==> config.mk <==
export PLATFORM = ihp-sg13g2
export DESIGN_NAME = seed_loader_flat
export DESIGN_NICKNAME = d
export VERILOG_FILES = /design/src/rtl/life_pkg.sv /design/src/rtl/seed_loader_if.sv /design/src/rtl/seed_loader_step_prescaler.sv /design/src/rtl/seed_loader.sv /design/src/flat_wrapper.sv
export SDC_FILE = /design/constraint.sdc
export NUM_CORES = 1
export LEC_CHECK = 0
export ABC_AREA = 1
export BUFFER_PORTS_ARGS = -buffer_cell sg13g2_buf_2
export CAP_MARGIN = 20
export CORE_ASPECT_RATIO = 1.25
export CORE_MARGIN = 20
export CORE_UTILIZATION = 45
export CTS_CLUSTER_DIAMETER = 50
export DETAILED_ROUTE_END_ITERATION = 16
export PLACE_DENSITY = 0.65
export SKIP_CTS_REPAIR_TIMING = 1
export SLEW_MARGIN = 30
export SYNTH_ARGS = -nofsm -noshare
export SYNTH_HDL_FRONTEND = slang
export SYNTH_SLANG_ARGS = --single-unit
==> constraint.sdc <==
create_clock -name clk -period 3.1 [get_ports clk]
set_input_delay 0.155 -clock clk [delete_from_list [all_inputs] [get_ports clk]]
set_output_delay 0.155 -clock clk [all_outputs]
set_load 0.005 [all_outputs]
==> src/rtl/life_pkg.sv <==
// Shared types and constants for the Life grid control path.
// Holds the loader state enum, default grid size and a clog2 helper.
package life_pkg;

  typedef enum logic [1:0] {
    IDLE = 2'd0,
    LOAD = 2'd1,
    RUN  = 2'd2
  } state_t;

  localparam int GRID_W_DEF = 16;
  localparam int GRID_H_DEF = 16;

  // Ceiling log2, never less than 1 so counters keep a real bit.
  function automatic int clog2(input int n);
    int r;
    r = 0;
    for (int i = 0; i < 31; i++) begin
      if ((1 << i) < n) r = i + 1;
    end
    return (r < 1) ? 1 : r;
  endfunction

endpackage

==> src/rtl/seed_loader_if.sv <==
// Seed bit stream from the pattern source into the loader.
// Ports: s_valid/s_data from source, s_ready back from loader.
interface seed_loader_if;

  logic s_valid;
  logic s_data;
  logic s_ready;

  modport master (
    output s_valid,
    output s_data,
    input  s_ready
  );

  modport slave (
    input  s_valid,
    input  s_data,
    output s_ready
  );

endinterface

==> src/rtl/seed_loader_step_prescaler.sv <==
// Generation-step prescaler: counts 0..DIV-1 while enabled.
// Ports: en_i count, clr_i zero, tick_o high on the last count.
module step_prescaler
  import life_pkg::*;
#(
  parameter int DIV = 4
) (
  input  logic clk,
  input  logic rst,
  input  logic en_i,
  input  logic clr_i,
  output logic tick_o
);

  localparam int PW = clog2(DIV);
  localparam logic [PW-1:0] LAST = PW'(DIV - 1);

  logic [PW-1:0] cnt_q;
  logic [PW-1:0] cnt_d;

  assign tick_o = en_i && (cnt_q == LAST);

  always_comb begin
    cnt_d = cnt_q;
    if (clr_i) begin
      cnt_d = '0;
    end else if (tick_o) begin
      cnt_d = '0;
    end else if (en_i) begin
      cnt_d = cnt_q + 1'b1;
    end
  end

  always_ff @(posedge clk or posedge rst) begin
    if (rst) begin
      cnt_q <= '0;
    end else begin
      cnt_q <= cnt_d;
    end
  end

endmodule

==> src/rtl/seed_loader.sv <==
// Control master for the Life cell array: serial seed load, then stepping.
// Ports: clk/rst, start, seed stream (src), run/step_req, cell strobes, status.
module seed_loader
  import life_pkg::*;
#(
  parameter int GRID_W   = GRID_W_DEF,
  parameter int GRID_H   = GRID_H_DEF,
  parameter int STEP_DIV = 5000000,
  parameter int GEN_W    = 16
) (
  input  logic             clk,
  input  logic             rst,
  input  logic             start,
  seed_loader_if.slave     src,
  input  logic             run,
  input  logic             step_req,
  output logic             seed_ena,
  output logic             seed_bit,
  output logic             life_step,
  output logic             loaded,
  output logic [GEN_W-1:0] gen_count
);

  localparam int N  = GRID_W * GRID_H;
  localparam int CW = clog2(N);
  localparam logic [CW-1:0] LAST = CW'(N - 1);

  state_t           state_q, state_d;
  logic [CW-1:0]    cnt_q, cnt_d;
  logic             ena_q, ena_d;
  logic             bit_q, bit_d;
  logic             step_q, step_d;
  logic             loaded_q, loaded_d;
  logic [GEN_W-1:0] gen_q, gen_d;

  logic accept;
  logic last;
  logic pre_en;
  logic tick;

  // start wins over a bit offered in the same cycle.
  assign accept = (state_q == LOAD) && src.s_valid && !start;
  assign last   = accept && (cnt_q == LAST);
  assign pre_en = (state_q == RUN) && run && !start;

  assign src.s_ready = (state_q == LOAD);

  step_prescaler #(
    .DIV (STEP_DIV)
  ) u_pre (
    .clk    (clk),
    .rst    (rst),
    .en_i   (pre_en),
    .clr_i  (last),
    .tick_o (tick)
  );

  always_comb begin
    state_d  = state_q;
    cnt_d    = cnt_q;
    ena_d    = 1'b0;
    bit_d    = 1'b0;
    step_d   = 1'b0;
    loaded_d = loaded_q;
    gen_d    = gen_q;
    unique case (state_q)
      IDLE: ;
      LOAD: begin
        if (accept) begin
          ena_d = 1'b1;
          bit_d = src.s_data;
          if (last) begin
            state_d  = RUN;
            loaded_d = 1'b1;
            gen_d    = '0;
            cnt_d    = '0;
          end else begin
            cnt_d = cnt_q + 1'b1;
          end
        end
      end
      RUN: begin
        // step_req only counts while paused.
        if (run ? tick : step_req) begin
          step_d = 1'b1;
          gen_d  = gen_q + 1'b1;
        end
      end
      default: state_d = IDLE;
    endcase
    // Restart drops loaded now, so no new step may be issued.
    if (start) begin
      state_d  = LOAD;
      cnt_d    = '0;
      loaded_d = 1'b0;
      ena_d    = 1'b0;
      bit_d    = 1'b0;
      step_d   = 1'b0;
      gen_d    = gen_q;
    end
  end

  always_ff @(posedge clk or posedge rst) begin
    if (rst) begin
      state_q  <= IDLE;
      cnt_q    <= '0;
      ena_q    <= 1'b0;
      bit_q    <= 1'b0;
      step_q   <= 1'b0;
      loaded_q <= 1'b0;
      gen_q    <= '0;
    end else begin
      state_q  <= state_d;
      cnt_q    <= cnt_d;
      ena_q    <= ena_d;
      bit_q    <= bit_d;
      step_q   <= step_d;
      loaded_q <= loaded_d;
      gen_q    <= gen_d;
    end
  end

  assign seed_ena  = ena_q;
  assign seed_bit  = bit_q;
  assign life_step = step_q;
  assign loaded    = loaded_q;
  assign gen_count = gen_q;

endmodule

==> src/flat_wrapper.sv <==
// flat-port wrapper written by rule: the top's interface ports become plain ports
module seed_loader_flat import life_pkg::*;
#(
  parameter int GRID_W   = GRID_W_DEF,
  parameter int GRID_H   = GRID_H_DEF,
  parameter int STEP_DIV = 5000000,
  parameter int GEN_W    = 16
)
  (clk, rst, start, run, step_req, seed_ena, seed_bit, life_step, loaded, gen_count, src_s_valid, src_s_data, src_s_ready);
  seed_loader_if src_i ();
  input  logic clk;
  input  logic rst;
  input  logic start;
  input  logic run;
  input  logic step_req;
  output logic seed_ena;
  output logic seed_bit;
  output logic life_step;
  output logic loaded;
  output logic [GEN_W-1:0] gen_count;
  input wire logic [$bits(src_i.s_valid)-1:0] src_s_valid;
  input wire logic [$bits(src_i.s_data)-1:0] src_s_data;
  output wire logic [$bits(src_i.s_ready)-1:0] src_s_ready;
  assign src_i.s_valid = src_s_valid;
  assign src_i.s_data = src_s_data;
  assign src_s_ready = src_i.s_ready;
  seed_loader #(.GRID_W(GRID_W), .GRID_H(GRID_H), .STEP_DIV(STEP_DIV), .GEN_W(GEN_W)) u_core (.clk(clk), .rst(rst), .start(start), .src(src_i), .run(run), .step_req(step_req), .seed_ena(seed_ena), .seed_bit(seed_bit), .life_step(life_step), .loaded(loaded), .gen_count(gen_count));
endmodule
==> flow_summary_export.csv, run 1 <==
group,metric,value,unit
cells_and_area,antenna_cells,0,
route,wl_metal4,74,um
route,wl_metal3,3635,um
worst_hold_path,hold_end,"u_core.seed_bit$_DFF_PP0_",
worst_setup_path,reg2reg_from,"u_core.state_q[1]$_DFFE_PP0P_",
synth,synthMuxAreaShare,0,
floorplan,nWellTaps,0,
route,postRouteAntennaNets,0,
worst_setup_path,r2r_cells,13,
route,wire_per_inst,21.49,um
grt,grt_util_all_layers,0.05650,
route,via_per_inst,5.843,
timing,skew,5.312,ps
placement,post-place-cells,358,
synth,synth_top_area_cell,"dfrbpq_1",
timing,rsz0062_at_grt,"false",
grt,first_global_vias,2224,
synth,yosysMostFrequentCell,"inv_1",
placement,hpwl,6147,um
worst_setup_path,r2r_slack,1340,ps
synth,synth-compound-area-share,0.08815,
pwr,p_per_area,233.1,nW/um^2
timing,worst_hold_slack,72.01,ps
clocking,cts_sinks,53,
cells_and_area,syn_to_final_growth,9.537,%
clocking,htree_num_levels,3,
synth,synth-seq-cells,53,
clocking,clk-insertion-delay-late,240,ps
clocking,clock_path_buffers,2,
floorplan,die_h,155.2,um
worst_hold_path,hold_class,"input port to flip-flop",
worst_setup_path,cp.arrival,1880,ps
clocking,clkTransAtPathRegs,50,ps
cells_and_area,final_cells,370,
worst_setup_path,crit_family,"simple AND/OR/NAND/NOR gates",
synth,synth_top_flop_cell,"dfrbpq_1",
timing,slew-limit-headroom,0.8781,
synth,synthTopCellsByArea,"dfrbpq_1, inv_1, nand2_1",
worst_setup_path,r2r-end,"u_core.gen_count[14]$_DFFE_PP0P_",
placement,globalplace.congestion,0.4982,
synth,synth_xor_area_frac,0.003040,
synth,yosysSeqAreaShare,0.5437,
route,vias,2162,
pwr,p_leak,321.5,nW
clocking,cts_made_buffers,9,
pwr,power,1.219,mW
synth,synth_comb_area_leader,"simple AND/OR/NAND/NOR gates",
synth,synth_area,4776,um^2
synth,postSynthAreaPerCell,14.83,um^2
clocking,cts_tree,"done",
floorplan,pin_count,28,
synth,ys_top_cells_by_count,"inv_1, dfrbpq_1, nand2_1",
route,metal2Wirelength,4243,um
cells_and_area,fin_area,5231,um^2
timing,min_period_over_period,0.5692,
clocking,cts_root_buffer,"buf_4",
worst_hold_path,hold_start,"src_s_data",
floorplan,core,10050,um^2
worst_setup_path,critical_path.max_fanout,8,
floorplan,initial_core_util,0.4752,
timing,finalMaxSlewViolations,0,
route,drc,0,
worst_setup_path,crit_type,"flip-flop to flip-flop",
timing,worstMarginPinSlew,305.6,ps
synth,yosysWarnings,1,
timing,setup_viol_count_final,0,
grt,grt_pass1_wl,13020,um
timing,final_period_minus_worst_setup_slack,1765,ps
grt,grt_max_degree,9,
placement,place_area,5084,um^2
worst_setup_path,path_buf_inv,1,
synth,synth-simple-area-share,0.2964,
worst_setup_path,critPathLaunchType,"flip-flop",
placement,io_buffer_count,27,
floorplan,die_w,132.1,um
grt,antenna_found_initial,0,
worst_setup_path,path_cells,"nor2b_2 -> nand2_2 -> nor2_2 -> nand2_2 -> nor2_2 -> nand2_2 -> nand3_1 -> nand2_1 -> nor2b_1 -> buf_1 -> nand2_1 -> nand2_1 -> a21oi_1",
synth,ys_types,23,
floorplan,num_rows,29,
grt,gr-total-overflow,0,
route,first_pass_iters,4,
route,drt-total-wl,7952,um
cells_and_area,nets,376,
route,dr.max_layer_used,"Metal4",
worst_setup_path,cp.required,3220,ps
timing,drv_fanout,0,
timing,max_freq,0.5667,GHz
synth,yosys.area.top_type_share,0.5437,
worst_setup_path,critPathSlowestCell,"nor2b_2",
timing,final-hold-violation-count,0,
timing,tns,0,ps
pwr,peakVddDrop,0.001910,V
cells_and_area,drive_gt1_frac,0.1351,
worst_hold_path,hold_depth,2,
worst_setup_path,endpoint_kind,"flip-flop",
status,outcome,"finished clean",
synth,syn_nets,329,
route,drt-initial-drc-count,84,
worst_setup_path,max_stage_delay,210,ps
synth,syn_inst,322,
floorplan,die_area,20500,um^2
run,maxCapViolCount,0,
[metal layers]
metal | track usage | vias up
Metal1 | - | 1183
Metal2 | 0.1422 | 966
Metal3 | 0.09038 | 13
Metal4 | 0 | 0
Metal5 | 0 | -
[layout make-up]
| type | instances | area (um^2) |
|---|---|---|
| timing repair buffer | 39 | 332.0 |
| multi-input combinational | 210 | 1851 |
| clock inverter | 3 | 16.33 |
| inverter | 56 | 304.8 |
| sequential | 53 | 2596 |
| fill | 570 | 4819 |
| clock buffer | 9 | 130.6 |
[cells by family after synthesis]
| logic type | after synthesis |
|---|---|
| AO/OA/AOI/OAI | 46 |
| XOR/XNOR | 1 |
| buffers and inverters | 59 |
| flip-flops | 53 |
| AND/OR/NAND/NOR | 163 |
[through the flow]
step	util	setup slack (ps)
after floorplan	-	1772
after global placement	0.5059	1342
after detailed placement	0.5059	1328
after CTS	0.5205	1306
after global routing	0.5205	1165
final	0.5205	1335
[cells in the final DEF (no fill, tap or decap), drive strengths merged]
cell type / Yosys / routed
a21o: 1 / 1
a21oi: 27 / 27
and3: 1 / 1
buf: 3 / 48
dfrbpq: 53 / 53
inv: 56 / 59
nand2: 45 / 45
nand2b: 4 / 4
nand3: 22 / 22
nand3b: 3 / 3
nand4: 6 / 6
nor2: 38 / 38
nor2b: 11 / 11
nor3: 32 / 32
nor4: 1 / 1
o21ai: 18 / 18
xor2: 1 / 1
[worst max path at each step]
stage                                  start                                to  cells after the start
2_1_floorplan  u_core.state_q[1]$_DFFE_PP0P_   u_core.gen_count[8]$_DFFE_PP0P_                     12
5_1_grt        u_core.state_q[1]$_DFFE_PP0P_  u_core.gen_count[14]$_DFFE_PP0P_                     13
6_report       u_core.state_q[1]$_DFFE_PP0P_  u_core.gen_count[14]$_DFFE_PP0P_                     13
3_5_place_dp   u_core.state_q[1]$_DFFE_PP0P_  u_core.gen_count[14]$_DFFE_PP0P_                     13
4_1_cts        u_core.state_q[1]$_DFFE_PP0P_  u_core.gen_count[14]$_DFFE_PP0P_                     13
3_3_place_gp   u_core.state_q[1]$_DFFE_PP0P_  u_core.gen_count[15]$_DFFE_PP0P_                     13
[registers in the layout, summed over array words and instances (netlist names)]
name,count
u_core.cnt_q,8
u_core.seed_ena,1
u_core.state_q,2
u_core.seed_bit,1
u_core.life_step,1
u_core.loaded,1
u_core.u_pre.cnt_q,23
u_core.gen_count,16
[power by group]
group	switching, mW	internal (mW)	total, mW
clock network	0.146	0.110	0.256
registers	0.00546	0.915	0.920
logic	0.0276	0.0155	0.0431
total	0.179	1.04	1.22
Power figures use the tool's default switching activity.
==> inputs of run 2 (changes only) <==
- clock period: 3.1 -> 1.8 ns (I/O delays scaled with it)
==> run 2 against run 1 <==
Compared with the run above: routed wire length rose by 1.9%; global-route usage grew 0.055 points; total power up 72%; design area rose by 1.6%; register-to-register slack got worse by 1200 ps; critical path depth unchanged; critical endpoint is now u_core.gen_count[15]$_DFFE_PP0P_.
==> flow_summary_export.csv, run 2 (synthesis results as in run 1) <==
group,metric,value,unit
clocking,clk-insertion-delay-late,230,ps
cells_and_area,final_common_cell,"inv_1",
timing,tns,0,ps
timing,min_period_over_period,0.9066,
timing,setup_viol_count_final,0,
clocking,cts_sinks,53,
route,vias,2191,
clocking,clock_path_buffers,2,
worst_setup_path,startpoint,"u_core.state_q[1]$_DFFE_PP0P_",
cells_and_area,nets,382,
route,drt-initial-drc-count,68,
placement,io_buffer_count,27,
clocking,cts_made_buffers,9,
worst_setup_path,critPathLaunchType,"flip-flop",
worst_setup_path,crit_path_end,"u_core.gen_count[15]$_DFFE_PP0P_",
grt,antenna_found_initial,0,
timing,worst_hold_slack,55.31,ps
placement,globalplace.congestion,0.5011,
timing,skew,5.150,ps
placement,hpwl,6419,um
timing,drv_fanout,0,
worst_hold_path,hold_class,"input port to flip-flop",
cells_and_area,syn_to_final_growth,11.32,%
worst_setup_path,critical_path.max_fanout,8,
cells_and_area,antenna_cells,0,
grt,gr-total-overflow,0,
cells_and_area,final_cell_mix,"inv_1, dfrbpq_1, nand2_1",
placement,place_ws,208.5,ps
grt,first_global_vias,2218,
timing,final_period_minus_worst_setup_slack,1632,ps
pwr,peakVddDrop,0.003981,V
grt,grt_max_degree,9,
cells_and_area,drive_gt1_frac,0.1383,
placement,post-place-cells,363,
timing,slew-limit-headroom,0.8988,
worst_setup_path,cp.arrival,1750,ps
grt,grt_pass1_wl,13280,um
floorplan,num_rows,29,
cells_and_area,final_cells,376,
status,outcome,"finished clean",
run,maxCapViolCount,0,
route,drt-total-wl,8100,um
worst_setup_path,r2r_slack,170,ps
timing,finalMaxSlewViolations,0,
floorplan,core,10050,um^2
pwr,p_per_area,395.3,nW/um^2
worst_setup_path,r2r-end,"u_core.gen_count[15]$_DFFE_PP0P_",
route,postRouteAntennaNets,0,
cells_and_area,largest_reg_flops,23,
cells_and_area,top_register,"u_core.u_pre.cnt_q",
clocking,cts_tree,"done",
timing,layout_setup_ws,168.1,ps
route,via_per_inst,5.827,
worst_setup_path,reg2reg_from,"u_core.state_q[1]$_DFFE_PP0P_",
route,wire_per_inst,21.54,um
floorplan,die_w,132.1,um
worst_setup_path,endpoint_kind,"flip-flop",
worst_setup_path,crit_type,"flip-flop to flip-flop",
route,drc,0,
floorplan,pin_count,28,
floorplan,nWellTaps,0,
worst_setup_path,cp.required,1920,ps
grt,grt_util_all_layers,0.05705,
timing,final-hold-violation-count,0,
floorplan,die_h,155.2,um
timing,rsz0062_at_grt,"false",
floorplan,die_area,20500,um^2
clocking,cts_root_buffer,"buf_4",
pwr,power,2.101,mW
clocking,clkTransAtPathRegs,50,ps
timing,max_freq,0.6128,GHz
pwr,p_leak,315.1,nW
worst_setup_path,r2r_cells,13,
floorplan,initial_core_util,0.4752,
clocking,htree_num_levels,3,
timing,worstMarginPinSlew,253.7,ps
route,first_pass_iters,4,
[run 2: worst max-delay path, cell delays in order, from the launching register on]
cell and delay (ps):
dfrbpq_1 200, nor2b_2 190, nand2_2 90, nor2_2 140
nand2_2 80, nor2_2 80, nand2_2 90, nand3_1 60
nand2_1 90, nor2b_1 200, buf_8 140, nand2_1 70
nand3_1 50, nand2_1 40
[run 2: how the worst min path moves through the flow]
stage	startpoint	endpoint	cells after the start
global route	start	u_core.cnt_q[1]$_DFFE_PP0P_	2
detailed placement	src_s_data	u_core.seed_bit$_DFF_PP0_	2
CTS	src_s_data	u_core.seed_bit$_DFF_PP0_	2
global placement	src_s_data	u_core.seed_bit$_DFF_PP0_	2
finish	start	u_core.cnt_q[2]$_DFFE_PP0P_	2
floorplan	start	u_core.cnt_q[1]$_DFFE_PP0P_	1
[run 2: cell type report]
| type | count | area [um^2] |
|---|---|---|
| inverters | 56 | 304.8 |
| repair buffers | 45 | 417.3 |
| multi-input cells | 210 | 1851 |
| fillers | 582 | 4734 |
| flip-flops and latches | 53 | 2596 |
| clock inverters | 3 | 16.33 |
| clock buffers | 9 | 130.6 |
[run 2: metrics by stage]
| step | utilization | instance area (um^2) |
|---|---|---|
| 2_1_floorplan | - | 4776 |
| 3_3_place_gp | 0.5127 | 5153 |
| 3_5_place_dp | 0.5127 | 5153 |
| 4_1_cts | 0.5274 | 5300 |
| 5_1_grt | 0.5290 | 5316 |
| 6_report | 0.5290 | 5316 |
[run 2: layer usage]
layer	track usage	routed length, um	vias up
Metal1	-	-	1191
Metal2	0.1526	4460	962
Metal3	0.08452	3443	38
Metal4	0	196	0
Metal5	0	0	-
[run 2: where the power goes]
group	switching [mW]	internal (mW)
combinational	0.0479	0.0286
sequential	0.00938	1.58
clock	0.251	0.190
==> inputs of run 3 (changes only) <==
--- a/config.mk
+++ b/config.mk
@@ -15,4 +15,5 @@
 export DETAILED_ROUTE_END_ITERATION = 16
 export PLACE_DENSITY = 0.65
+export RECOVER_POWER = 100
 export SKIP_CTS_REPAIR_TIMING = 1
 export SLEW_MARGIN = 30
==> constraint.sdc (replaced) <==
create_clock -name clk -period 1.8 [get_ports clk]
set_input_delay 0.27 -clock clk [delete_from_list [all_inputs] [get_ports clk]]
set_output_delay 0.27 -clock clk [all_outputs]
set_load 0.005 [all_outputs]
==> run 3 against run 2 <==
Compared with the run above: first-iteration DRC count rose by 69%; global-route usage increased by 0.21 points; count of clock-buffer cells in the layout is the same; final cell count increased by 0.80%; critical endpoint is now u_core.gen_count[13]$_DFFE_PP0P_; fmax is 5.0% higher; sequential share of layout area up 0.69 points; combinational power fell by 6.2%.
==> flow_summary_export.csv, run 3 (synthesis results as in run 1) <==
group,metric,value,unit
status,outcome,"finished clean",
cells_and_area,final_cell_mix,"inv_1, dfrbpq_1, nand2_1",
timing,worst_hold_slack,185.2,ps
clocking,clkTransAtPathRegs,50,ps
floorplan,core,10050,um^2
placement,place_area,5151,um^2
worst_setup_path,cp.arrival,1680,ps
route,drt-initial-drc-count,115,
clocking,clk-insertion-delay-late,240,ps
cells_and_area,antenna_cells,0,
placement,io_buffer_count,27,
floorplan,nWellTaps,0,
timing,drv_fanout,0,
placement,post-place-cells,367,
pwr,peakVddDrop,0.002735,V
pwr,p_leak,316.2,nW
cells_and_area,nFillCells,592,
clocking,cts_root_buffer,"buf_4",
grt,grt_util_all_layers,0.05913,
route,via_per_inst,5.905,
placement,hpwl,6609,um
cells_and_area,drive_gt1_frac,0.06596,
cells_and_area,fin_area,5242,um^2
floorplan,initial_core_util,0.4752,
timing,tns,0,ps
grt,grt_max_degree,9,
timing,max_freq,0.6435,GHz
floorplan,die_area,20500,um^2
clocking,cts_tree,"done",
worst_setup_path,crit_type,"flip-flop to flip-flop",
cells_and_area,seqCellArea,2596,um^2
cells_and_area,nets,385,
cells_and_area,top_register,"u_core.u_pre.cnt_q",
worst_setup_path,cp.required,1920,ps
timing,final_period_minus_worst_setup_slack,1554,ps
floorplan,num_rows,29,
timing,setup_viol_count_final,0,
worst_hold_path,hold_class,"input port to flip-flop",
cells_and_area,final_common_cell,"inv_1",
clocking,cts_sinks,53,
route,wire_per_inst,22.26,um
worst_setup_path,endpoint_kind,"flip-flop",
route,postRouteAntennaNets,0,
timing,rsz0062_at_grt,"false",
timing,slew-limit-headroom,0.8649,
floorplan,die_w,132.1,um
grt,first_global_vias,2154,
route,vias,2238,
worst_setup_path,critPathLaunchType,"flip-flop",
cells_and_area,syn_to_final_growth,9.764,%
floorplan,die_h,155.2,um
route,drc,0,
worst_setup_path,critical_path.max_fanout,4,
grt,grt_pass1_wl,13640,um
pwr,pwr-share-seq,0.756,
cells_and_area,largest_reg_flops,23,
timing,min_period_over_period,0.8633,
floorplan,pin_count,28,
run,maxCapViolCount,0,
pwr,power_frac_clock,0.210,
pwr,p_switching,0.3086,mW
pwr,intPower,1.788,mW
timing,finalMaxSlewViolations,0,
clocking,cts_made_buffers,9,
route,first_pass_iters,4,
cells_and_area,multi_input_area,1833,um^2
route,drt-total-wl,8437,um
grt,gr-total-overflow,0,
timing,worstMarginPinSlew,338.8,ps
pwr,p_per_area,400.0,nW/um^2
pwr,swShare,0.1472,
timing,skew,8.297,ps
placement,globalplace.congestion,0.4931,
cells_and_area,utilization,0.5216,
pwr,p_comb_frac,0.034,
grt,antenna_found_initial,0,
timing,final-hold-violation-count,0,
cells_and_area,final_cells,379,
clocking,clock_path_buffers,2,
clocking,htree_num_levels,3,
-- run 3: changes by cell type in the layout (fill, tap and decap cells not counted), sizes merged --
cell | before | now
buf | 53 | 57
dlygate4sd3 | 1 | 0
-- run 3: metal layers --
layer | wire length (um) | vias up | share of wire | global-route usage
Metal5 | 0 | - | 0 | 0
Metal4 | 141 | 0 | 0.017 | 0
Metal3 | 3437 | 30 | 0.41 | 0.08143
Metal2 | 4858 | 1001 | 0.58 | 0.1665
Metal1 | - | 1207 | - | -
-- run 3: through the flow --
step                      total power, mW  worst slack [ps]
after floorplan                     1.648             394.2
after global placement              1.682             217.6
after detailed placement            1.683             160.7
after CTS                           2.113             247.5
after global routing                2.151             53.96
final                               2.097             246.0
-- run 3: path summary, 6_finish.rpt --
check | to | start | cells after the start | slack (ps)
max in group asynchronous | u_core.u_pre.cnt_q[13]$_DFFE_PP0P_ | rst | 4 | 1010
worst max-delay path | u_core.gen_count[13]$_DFFE_PP0P_ | u_core.gen_count[0]$_DFFE_PP0P_ | 11 | 250
worst min-delay path | u_core.seed_bit$_DFF_PP0_ | src_s_data | 2 | 190
min in group asynchronous | u_core.seed_ena$_DFF_PP0_ | rst | 3 | 460
worst max register to register | u_core.gen_count[13]$_DFFE_PP0P_ | u_core.gen_count[0]$_DFFE_PP0P_ | 11 | 250
worst min register to register | u_core.u_pre.cnt_q[18]$_DFFE_PP0P_ | u_core.u_pre.cnt_q[18]$_DFFE_PP0P_ | 2 | 300
-- run 3: area by class of cell --
class                   count  area share
repair buffers             48     0.06888
multi-input cells         210      0.3496
clock buffers               9     0.02492
clock inverters             3    0.003115
flip-flops and latches     53      0.4953
inverters                  56     0.05815
-- run 3: power by group through the flow --
stage	registers (mW)	logic, mW	clock network, mW
2_1_floorplan	1.61	0.0406	0
3_3_place_gp	1.61	0.0753	0
3_5_place_dp	1.61	0.0764	0
4_1_cts	1.58	0.0774	0.451
5_1_grt	1.58	0.0815	0.485
6_report	1.58	0.0717	0.441
-- run 3: worst max-delay path, stage by stage (launching register included) --
cell,delay (ps)
dfrbpq_1,210
nand3_1,140
nor2_1,160
nand4_1,230
nor3_2,150
nand3_1,130
inv_1,80
nand2_1,90
nor2_1,110
nand2b_2,80
nand2_1,50
nor2_1,30
